==> src/rtl/uart_pkg.sv <==
// uart_pkg: shared definitions for the UART slice.
//   UART_DATA_WIDTH  default bits per UART character
//   PARITY_*         parity-mode encodings used by receiver/transmitter
//   uart_fifo_entry_t  receive FIFO entry layout {perr, data}
package uart_pkg;

  localparam int UART_DATA_WIDTH = 8;

  localparam logic [1:0] PARITY_NONE = 2'b00;
  localparam logic [1:0] PARITY_EVEN = 2'b01;
  localparam logic [1:0] PARITY_ODD  = 2'b10;

  typedef struct packed {
    logic                       perr;
    logic [UART_DATA_WIDTH-1:0] data;
  } uart_fifo_entry_t;

endpackage

==> src/rtl/uart_fifo_mem.sv <==
// uart_fifo_mem: simple dual-port storage array for the receive FIFO.
// Synchronous write, asynchronous read (distributed-RAM style). Not reset.
// Ports:
//   clk      clock
//   we_i     write enable
//   waddr_i  write address
//   wdata_i  write data
//   raddr_i  read address
//   rdata_o  read data (combinational from raddr_i)
module uart_fifo_mem #(
  parameter int WIDTH = 8,
  parameter int DEPTH = 16,
  localparam int AW   = $clog2(DEPTH)
) (
  input  logic             clk,
  input  logic             we_i,
  input  logic [AW-1:0]    waddr_i,
  input  logic [WIDTH-1:0] wdata_i,
  input  logic [AW-1:0]    raddr_i,
  output logic [WIDTH-1:0] rdata_o
);

  logic [WIDTH-1:0] mem [DEPTH];

  always_ff @(posedge clk) begin
    if (we_i) mem[waddr_i] <= wdata_i;
  end

  assign rdata_o = mem[raddr_i];

endmodule

==> src/rtl/uart_rx_fifo.sv <==
// uart_rx_fifo: receive-side byte buffer downstream of the UART receiver.
// Captures a byte on each wr_en (rx_done) pulse, optionally tags it with the
// frame's parity-error status, and presents entries show-ahead to a consumer.
// Optional feature macro: UART_RX_FIFO_PERR_EN (parity tag storage/output).
// Ports:
//   clk, rst        clock, synchronous active-high reset
//   wr_en/wr_data   write strobe and received byte
//   wr_perr         parity-error pulse, may precede its wr_en
//   rd_valid/rd_ready/rd_data/rd_perr  head entry handshake
//   count/full/empty  fill level and flags
//   overflow/clr_overflow  sticky drop flag and its clear
// Handshake: a read transfer happens in every cycle where rd_valid and
// rd_ready are both high; rd_valid never depends on rd_ready, and
// rd_data/rd_perr are stable while rd_valid is high and no transfer occurs.
module uart_rx_fifo
  import uart_pkg::*;
#(
  parameter int DATA_WIDTH = UART_DATA_WIDTH,
  parameter int DEPTH      = 16,
  localparam int AW        = $clog2(DEPTH)
) (
  input  logic                  clk,
  input  logic                  rst,
  input  logic                  wr_en,
  input  logic [DATA_WIDTH-1:0] wr_data,
  input  logic                  wr_perr,
  input  logic                  rd_ready,
  output logic                  rd_valid,
  output logic [DATA_WIDTH-1:0] rd_data,
  output logic                  rd_perr,
  output logic [AW:0]           count,
  output logic                  full,
  output logic                  empty,
  output logic                  overflow,
  input  logic                  clr_overflow
);

`ifdef UART_RX_FIFO_PERR_EN
  localparam int EW = DATA_WIDTH + 1;
`else
  localparam int EW = DATA_WIDTH;
`endif

  localparam logic [AW:0] FULL_CNT = (AW+1)'(DEPTH);

  logic [AW-1:0] wp_q, wp_d;
  logic [AW-1:0] rp_q, rp_d;
  logic [AW:0]   count_q, count_d;
  logic          overflow_q, overflow_d;

  logic          rd_fire, wr_fire, wr_drop;
  logic [EW-1:0] mem_wdata, mem_rdata;

  assign full     = (count_q == FULL_CNT);
  assign empty    = (count_q == '0);
  assign rd_valid = !empty;
  assign count    = count_q;
  assign overflow = overflow_q;

  assign rd_fire = rd_valid && rd_ready;
  // A full FIFO still accepts a write when the head is popped in that cycle.
  assign wr_fire = wr_en && (!full || rd_fire);
  assign wr_drop = wr_en && full && !rd_fire;

`ifdef UART_RX_FIFO_PERR_EN
  logic perr_pend_q, perr_pend_d;

  // Tag is consumed by any completed byte, accepted or dropped.
  always_comb begin
    perr_pend_d = perr_pend_q;
    if (wr_en)        perr_pend_d = 1'b0;
    else if (wr_perr) perr_pend_d = 1'b1;
  end

  always_ff @(posedge clk) begin
    if (rst) perr_pend_q <= 1'b0;
    else     perr_pend_q <= perr_pend_d;
  end

  assign mem_wdata = {perr_pend_q | wr_perr, wr_data};
  assign rd_data   = empty ? '0 : mem_rdata[DATA_WIDTH-1:0];
  assign rd_perr   = empty ? 1'b0 : mem_rdata[DATA_WIDTH];
`else
  logic unused_wr_perr;
  assign unused_wr_perr = wr_perr;
  assign mem_wdata = wr_data;
  assign rd_data   = empty ? '0 : mem_rdata;
  assign rd_perr   = 1'b0;
`endif

  always_comb begin
    wp_d       = wp_q;
    rp_d       = rp_q;
    count_d    = count_q;
    overflow_d = overflow_q;
    if (wr_fire) wp_d = wp_q + 1'b1;
    if (rd_fire) rp_d = rp_q + 1'b1;
    if (wr_fire && !rd_fire)      count_d = count_q + 1'b1;
    else if (rd_fire && !wr_fire) count_d = count_q - 1'b1;
    // Setting wins over clearing in the same cycle.
    if (wr_drop)           overflow_d = 1'b1;
    else if (clr_overflow) overflow_d = 1'b0;
  end

  always_ff @(posedge clk) begin
    if (rst) begin
      wp_q       <= '0;
      rp_q       <= '0;
      count_q    <= '0;
      overflow_q <= 1'b0;
    end else begin
      wp_q       <= wp_d;
      rp_q       <= rp_d;
      count_q    <= count_d;
      overflow_q <= overflow_d;
    end
  end

  // Memory write is suppressed during reset so a reset-cycle strobe is lost.
  uart_fifo_mem #(
    .WIDTH (EW),
    .DEPTH (DEPTH)
  ) u_mem (
    .clk     (clk),
    .we_i    (wr_fire && !rst),
    .waddr_i (wp_q),
    .wdata_i (mem_wdata),
    .raddr_i (rp_q),
    .rdata_o (mem_rdata)
  );

endmodule

==> config.mk <==
export PLATFORM = asap7
export DESIGN_NAME = uart_rx_fifo
export DESIGN_NICKNAME = d
export VERILOG_FILES = /design/src/rtl/uart_pkg.sv /design/src/rtl/uart_fifo_mem.sv /design/src/rtl/uart_rx_fifo.sv
export SDC_FILE = /design/constraint.sdc
export NUM_CORES = 1
export LEC_CHECK = 0
export BUFFER_PORTS_ARGS = -buffer_cell BUFx2_ASAP7_75t_R
export CAP_MARGIN = 20
export CORE_ASPECT_RATIO = 0.9
export CORE_MARGIN = 1
export CORE_UTILIZATION = 60
export CORNER = TC
export CTS_BUF_LIST = BUFx2_ASAP7_75t_R BUFx4_ASAP7_75t_R BUFx8_ASAP7_75t_R
export CTS_CLUSTER_DIAMETER = 20
export DETAILED_ROUTE_END_ITERATION = 8
export GPL_TIMING_DRIVEN = 0
export HOLD_SLACK_MARGIN = 6.0
export PLACE_DENSITY = 0.8
export SLEW_MARGIN = 25
export SYNTH_ARGS = -nofsm -noshare
export SYNTH_HDL_FRONTEND = slang
export SYNTH_SLANG_ARGS = --single-unit
==> constraint.sdc <==
# times in ps, capacitances in fF
create_clock -name clk -period 635 [get_ports clk]
set_input_delay 95.25 -clock clk [delete_from_list [all_inputs] [get_ports clk]]
set_output_delay 95.25 -clock clk [all_outputs]
set_load 2 [all_outputs]
**After elaboration in Yosys (flattened, before gate mapping)**

Memories as Yosys holds them, arrays and structs flattened. A register that Yosys moved wholly into a read port is not among the register bits.
Index checks and enable logic that the tools add are counted.

- Register bits after elaboration: 14
- Bits in latches: 0
- RAM bits: 128
- Bits in read-only memories: 0
- Input port bits: 14
- Logic and storage cells: 35
- Memories kept: 1

- $add $sub $neg: 4
- Multiply operators: 0
- Div/mod/pow operators: 0
- $lt $le $gt $ge: 0
- Equal/unequal tests: 1
- Shift-type cells: 0
- Multiplexer cells: 9
- Bitwise operators: 0
- Reduce and logical (&&, ||, !) cells: 16

Memories:

| memory | words | bits a word | read ports | clocked after memory_dff | wr ports | line | source |
|---|---|---|---|---|---|---|---|
| u_mem.mem | 16 | 8 | 1 | 1 | 1 | uart_fifo_mem.sv:23 | `logic [WIDTH-1:0] mem [DEPTH];` |

Operator list:

| cell | number |
|---|---|
| $mux W5 | 2 |
| $add A4 B1 Y4 const B | 2 |
| $mux W4 | 2 |
| $mux W8 | 1 |
| $logic_and A1 B1 Y1 | 7 |
| $add A5 B1 Y5 const B | 1 |
| $eq A5 B5 Y1 const B | 1 |
| $logic_not A1 Y1 | 5 |
| $logic_not A5 Y1 | 1 |
| $sub A5 B1 Y5 const B | 1 |
| $mux W1 | 4 |
| $reduce_bool A2 Y1 | 2 |
| $logic_or A1 B1 Y1 | 1 |

**Longest topological paths before layout**

Gate-level depths: netlist (run 1).

- Word-level depth: 9
- Depth in mapped cells: 9
- Depth with buffers taken out: 9

**Modules after synthesis**

Synthesis (run 1) repeated with hierarchy kept, for this count alone.

- Cell total of the unflattened synthesis: 816
- Area, all modules: 104.961 um^2

Modules (own cells, without submodules):

| module | times used | cells each | area an instance (um^2) |
|---|---|---|---|
| uart_fifo_mem | 1 | 694 | 90.454 |
| uart_rx_fifo | 1 | 122 | 14.507 |

**Worst setup path before layout (run 1)**

Ideal clock, no wire load.

- Path type: register to output
- Start: register count_q[2] (netlist: count[2])
- End: output port rd_data[0]
- Arrival time: 241.9 ps
- Required time: 539.8 ps
- Slack: 297.8 ps
- Cell stages (with the launch flop): 6
- Path buffers: 0
- Path through: DFFHQNx1 > AND5x2 > INVx2 > AND3x1 > OA21x2 > AO221x1

- Cells in the longest elaborated chain, start to end: 2

RTL lines:

| element | line | source |
|---|---|---|
| from (decl) | uart_rx_fifo.sv:48 | `logic [AW:0] count_q, count_d;` |
| from (signal assigned) | uart_rx_fifo.sv:114 | `count_q <= count_d;` |
| $logic_not A5 Y1 | uart_rx_fifo.sv:55 | `assign empty = (count_q == '0);` |
| named net empty | uart_rx_fifo.sv:33 | `output logic empty,` |
| $mux W8 | uart_rx_fifo.sv:87 | `assign rd_data = empty ? '0 : mem_rdata;` |
| to (decl) | uart_rx_fifo.sv:29 | `output logic [DATA_WIDTH-1:0] rd_data,` |

The timed path passes the listed nets, and every way through them passes these cells.

==> results of run 1 <==
final cells by class:
cell class | count | area share (%)
multi-input combinational | 501 | 44.9
inverter | 82 | 3.32
tie | 1 | 0.0399
clock buffer | 19 | 2.87
timing repair buffer | 29 | 1.93
buffer | 58 | 4.73
tap | 90 | 2.39
clock inverter | 13 | 0.957
sequential | 146 | 38.8
power by group through the flow:
stage,combinational (mW),clock [mW],sequential [mW]
2_1_floorplan,0.211,0,0.362
3_3_place_gp,0.258,0,0.365
3_5_place_dp,0.261,0,0.365
4_1_cts,0.262,0.210,0.357
5_1_grt,0.275,0.219,0.358
6_report,0.265,0.211,0.357
synthesized netlist by cell type, drive strengths merged:
master,count
AND2,23
AND3,9
AND4,10
AND5,2
AO21,76
AO211,1
AO221,8
AO32,2
AOI21,1
AOI211,1
AOI22,1
BUF,58
DFFHQN,146
FA,1
INV,82
NAND2,131
NOR2,64
OA21,72
OA211,58
OA22,1
OAI21,11
OR2,2
OR3,5
OR4,16
OR5,1
TIELO,1
XNOR2,3
XOR2,2
per-layer routing:
metal / up-vias / wire, um / global-route usage [%]
M1: 2716 / - / -
M2: 3739 / 811 / 28.2
M3: 474 / 1070 / 23.3
M4: 68 / 226 / 2.84
M5: 2 / 55 / 3.01
M6: 0 / 0 / 0
M7: - / 0 / 0
how the worst min path moves through the flow:
stage / from / end / slack, ps / cells past startpoint
2_1_floorplan: u_mem.mem[5][0] / u_mem.mem[5][0] / 52 / 1
3_3_place_gp: u_mem.mem[5][3] / u_mem.mem[5][3] / 54 / 1
3_5_place_dp: u_mem.mem[5][4] / u_mem.mem[5][4] / 54 / 1
4_1_cts: rst / overflow / 39 / 2
5_1_grt: clr_overflow / overflow / 37 / 3
6_report: rst / overflow / 40 / 2
cells by family (layout without fill, tap and decap cells):
group                    count (synthesis)  count (layout)  share of synthesized area [%]
AO/OA/AOI/OAI                          232             232                           24.1
XOR/XNOR                                 5               5                          0.796
adder cells (fa/ha/maj)                  1               1                          0.203
buffers and inverters                  140             201                           8.77
flip-flops                             146             146                           42.3
other                                    1               1                         0.0434
AND/OR/NAND/NOR                        263             263                           23.8
per-stage QoR:
| stage | worst slack, ps | hold WS (ps) | cell area [sq um] | util [%] | total power, mW |
|---|---|---|---|---|---|
| after CTS | 157 | 38.6 | 110 | 66.3 | 0.829 |
| after global routing | 143 | 36.8 | 110 | 66.3 | 0.852 |
| after global placement | 245 | 53.7 | 105 | 63.8 | 0.623 |
| final | 154 | 40.5 | 110 | 66.3 | 0.832 |
| after detailed placement | 245 | 54.1 | 105 | 63.8 | 0.626 |
| after floorplan | 298 | 52.2 | 101 | - | 0.573 |
cells in the final DEF, fill, tap and decap left out, drive strengths merged, types with 16 or more instances in the layout:
master / n
AND2: 23
NAND2: 131
OA21: 72
OR4: 16
DFFHQN: 146
BUF: 106
OA211: 58
INV: 95
AO21: 76
NOR2: 64
state kept, by name, indices dropped and copies added (netlist names), named ones only:
signal and flops:
count 5, overflow 1, rp_q 4, u_mem.mem 128, wp_q 4
critical path, stage by stage (launching register included):
cell,delay [ps]
DFFHQNx1,55
BUFx2,38
BUFx2,50
NAND2x1,13
OA211x2,40
OR4x1,44
AO221x1,36
BUFx2,25
==> impl_results.md, run 1 <==
- Status: completed
- Yosys reg bits: 146
- Worst-path clk slew: 17 ps
- Post-CTS Setup Inserts: 0
- Pint: 0.567 mW
- Synth Instances: 788
- Layout cell share with drive strength beyond 1: 34.3%
- Die X: 15.7 um
- Cts repair resizes: 0
- CP Capture Type: output pin
- H-tree levels: 4
- Critical-path maximum fanout: 10
- CTS tree: built
- Storage element area: 42.6 sq um
- Port Buffer Count: 29
- Skew-Pair Late Insertion Delay: 78 ps
- Largest net degree at the start of global routing: 17
- Die H: 14.3 um
- Leakage: 102 nW
- Syn Std Cell Area: 101 sq um
- Core Region: 165 sq um
- Root Driver: BUFx4
- Site Rows: 45
- Vias: 6999
- Routed wire length: 2.16 mm
- Power per standard cell area: 7590 mW/mm^2
- DR pass1 iterations: 4
- DR vias/cell: 7.45
- DP HPWL: 1.56 mm
- Sw frac: 31.9%
- Fillers: 849
- Post-synth top area share: 42.3%
- Antenna-violating nets left: 0
- Initial Util: 60.9%
- Top post-synthesis cells by area: DFFHQNx1 (42%), NAND2x1 (11%), OA21x2 (7.3%)
- Final min period: 481 ps
- Hold Violations, Final: 0
- Rel. slew slack: 77.5%
- Yosys top cell by area: DFFHQNx1
- Die Area: 224 sq um
- Vias in the first global route: 6219
- Reg2reg end: count[3]
- Reg power frac: 42.9%
- WP data required: 540 ps
- Post-synth net total: 803
- Worst setup path end: rd_data[2]
- Syn_area_per_cell: 0.128 sq um
- Arr. time, crit path: 386 ps
- Multi-input gate area: 49.3 sq um
- Setup Skew: 4.94 ps
- Crit Path Class: reg -> out
- Max Root-Sink Buffers: 2
- Fin crit share: 75.8%
- Remaining DRCs: 0
- Slew Viols, Final: 0
- Slew @ Worst Pin: 72.2 ps
- Max frequency: 2.08 GHz
- Final GP Congestion: 0.651
- Inserted Clock Buffers: 17
- First DRT Iteration DRCs: 256
- Gr ovfl total: 0
- Sequential share of the synthesized area: 42.3%
- Clock tree sinks: 146
- Max cap viols: 0
- Ant diodes: 0
- Non-filler cells, final: 939
- CP startpoint kind: register
- First-pass GRT wire length: 3.29 mm
- Flop-to-flop setup slack: 282 ps
- Io pins: 32
- Gate power share: 31.8%
- Hold Buf Count CTS: 0
- Reg2reg path depth: 9
- Cells after DPL: 907
- DR WL/cell: 2.30 um
- Setup TNS: 0 ps
- Synth Warn #: 1
- Synth unique cells: 36
- GRT Util Overall: 11.8%
- RSZ-0062 raised after global routing: no
- # setup viols final: 0
- Clock Power Share: 25.3%
- Worst R2R Start: count[2]
- Hold Path Class: in -> reg
- P&R area growth vs syn: 8.87%
- Max rail drop VDD: 2280 uV
- Reported net switching power: 0.265 mW
- Final #Nets: 851
Power figures use the tool's default switching activity.
==> run 2: changes to the inputs <==
- ABC_AREA: not set -> 1
- CORE_UTILIZATION: 60 -> 57
- PLACE_DENSITY: 0.8 -> 0.79
- clock period: 635 -> 420 ps (I/O delays scaled with it)
==> impl_results.md, run 2 <==
- Critical-path maximum fanout: 10
- Final instance area: 118 sq um
- CTS tree: built
- WP data required: 357 ps
- Worst-path clk slew: 18 ps
- Setup Skew: 7.67 ps
- Layout cell share with drive strength beyond 1: 17.6%
- Vias: 8003
- Max cap viols: 0
- DR pass1 iterations: 4
- Max Root-Sink Buffers: 2
- First DRT Iteration DRCs: 251
- Core Region: 188 sq um
- Final GP Congestion: 0.591
- Sequential share of the synthesized area: 39.2%
- Synth Instances: 884
- Slew @ Worst Pin: 77.4 ps
- Crit Path Class: reg -> out
- Max frequency: 2.42 GHz
- Arr. time, crit path: 350 ps
- Synth unique cells: 27
- Post-synth top area share: 39.2%
- Skew-Pair Late Insertion Delay: 82 ps
- Largest net degree at the start of global routing: 17
- Site Rows: 48
- Initial Util: 57.7%
- Die H: 15.1 um
- Inserted Clock Buffers: 17
- Most common cell after layout, fill and taps aside: AO21x1
- Status: completed
- Syn_area_per_cell: 0.123 sq um
- Die X: 16.6 um
- Io pins: 32
- Syn Std Cell Area: 109 sq um
- Fillers: 1056
- Remaining DRCs: 0
- Antenna-violating nets left: 0
- CP startpoint kind: register
- Clock tree sinks: 146
- First-pass GRT wire length: 3.78 mm
- Synth Warn #: 1
- FFs w/ async S/R, synth: 0%
- GRT Util Overall: 12.2%
- Routed wire length: 2.52 mm
- Hold Violations, Final: 0
- Yosys top cell by area: DFFHQNx1
- H-tree levels: 4
- DP HPWL: 1.84 mm
- Slew Viols, Final: 0
- Max rail drop VDD: 3990 uV
- Setup TNS: 0 ps
- P&R area growth vs syn: 8.54%
- Hold Path Class: in -> reg
- DR vias/cell: 7.67
- Post-synth net total: 899
- Fin crit share: 98.4%
- Leakage: 113 nW
- Port Buffer Count: 28
- Max reg flops: 128
- Most flops, register: u_mem.mem
- Commonest non-fill, non-tap cells in the layout: AO21x1 (274), DFFHQNx1 (146), NAND2x1 (115)
- Synth cell count leaders: AO21x1 (274), DFFHQNx1 (146), NAND2x1 (115)
- Final #Nets: 949
- Vias in the first global route: 7159
- Root Driver: BUFx4
- RSZ-0062 raised after global routing: yes
- # setup viols final: 0
- Main synth FF type: DFFHQNx1
- Top post-synthesis cells by area: DFFHQNx1 (39%), AO21x1 (22%), NAND2x1 (9.3%)
- CP Capture Type: output pin
- Count leader, synth: AO21x1
- Rel. slew slack: 75.8%
- Yosys reg bits: 146
- Die Area: 250 sq um
- Power per standard cell area: 11700 mW/mm^2
- Final min period: 413 ps
- Gr ovfl total: 0
- DR WL/cell: 2.42 um
- Ant diodes: 0
- Placement Cell Area: 114 sq um
## run 2: changes by cell type after synthesis, moves of 22 or more
| cell | previous run | this run |
|---|---|---|
| OA211x2 | 58 | 0 |
| OR3x1 | 5 | 101 |
| NOR2x1 | 63 | 41 |
| AOI21x1 | 1 | 50 |
| OA21x2 | 72 | 5 |
| AO21x1 | 76 | 274 |
| BUFx2 | 28 | 60 |
| INVx1 | 78 | 38 |
## run 2: power breakdown
| part | internal [mW] | switching (mW) |
|---|---|---|
| Clock | 0.151 | 0.168 |
| Sequential | 0.520 | 0.0435 |
| Combinational | 0.231 | 0.262 |
## run 2: worst max-delay path, stage by stage, from the launching register on
cell,delay [ps]
DFFHQNx1,59
BUFx3,33
BUFx3,33
AO21x1,25
AO21x1,30
AO21x1,24
AO21x1,22
AOI21x1,13
BUFx2,26
## run 2: worst paths after layout
check / startpoint / end / slack [ps] / cells after the start
worst max-delay path: register / rd_data[1] / 7 / 8
worst max register to register: count[2] / count[3] / 41 / 11
worst min-delay path: wr_data[5] / u_mem.mem[7][5] / 13 / 3
worst min register to register: u_mem.mem[15][3] / u_mem.mem[15][3] / 52 / 1
## run 2: through the flow
step / util, % / hold WS [ps] / worst slack (ps) / power [mW] / std cells
floorplan: - / 50.5 / 59.6 / 0.966 / 884
global placement: 60.3 / 51.7 / 40.2 / 1.06 / 1008
detailed placement: 60.3 / 52.3 / 38.9 / 1.06 / 1008
CTS: 62.6 / 7.47 / 2.08 / 1.37 / 1041
global route: 62.7 / 8.62 / -3.82 / 1.41 / 1043
finish: 62.7 / 12.7 / 6.81 / 1.38 / 1043
## run 2: repair_timing
item,CTS,global route
setup endpoints to repair,8,8
setup buffers,1,0
gates resized for setup,1,6
hold buffers,0,2
hold endpoints to repair,0,2
## run 2: layout make-up
type,count,area [sq um],share of cell area [%]
clock buffer,19,3.05,2.58
multi-input combinational,616,56.6,47.9
timing repair buffer,31,2.27,1.93
tie,1,0.0437,0.0371
tap,96,2.80,2.37
inverter,42,1.97,1.67
buffer,79,7.67,6.50
sequential,146,42.6,36.1
clock inverter,13,1.06,0.902
## run 2: logic make-up after synthesis
| group | Yosys count | synth area share (%) |
|---|---|---|
| adder cells (fa/ha/maj) | 2 | 0.308 |
| flip-flops | 146 | 39.2 |
| other | 1 | 0.0402 |
| AO/OA/AOI/OAI | 330 | 28.0 |
| AND/OR/NAND/NOR | 284 | 23.7 |
| buffers and inverters | 121 | 8.77 |
## run 2: layer usage
layer	wire (um)	GRT usage, %	up-vias
M6	1	0	0
M7	0	0	-
M1	-	-	3087
M3	1220	24.0	552
M2	955	29.5	4306
M5	46	2.63	2
M4	302	3.37	56
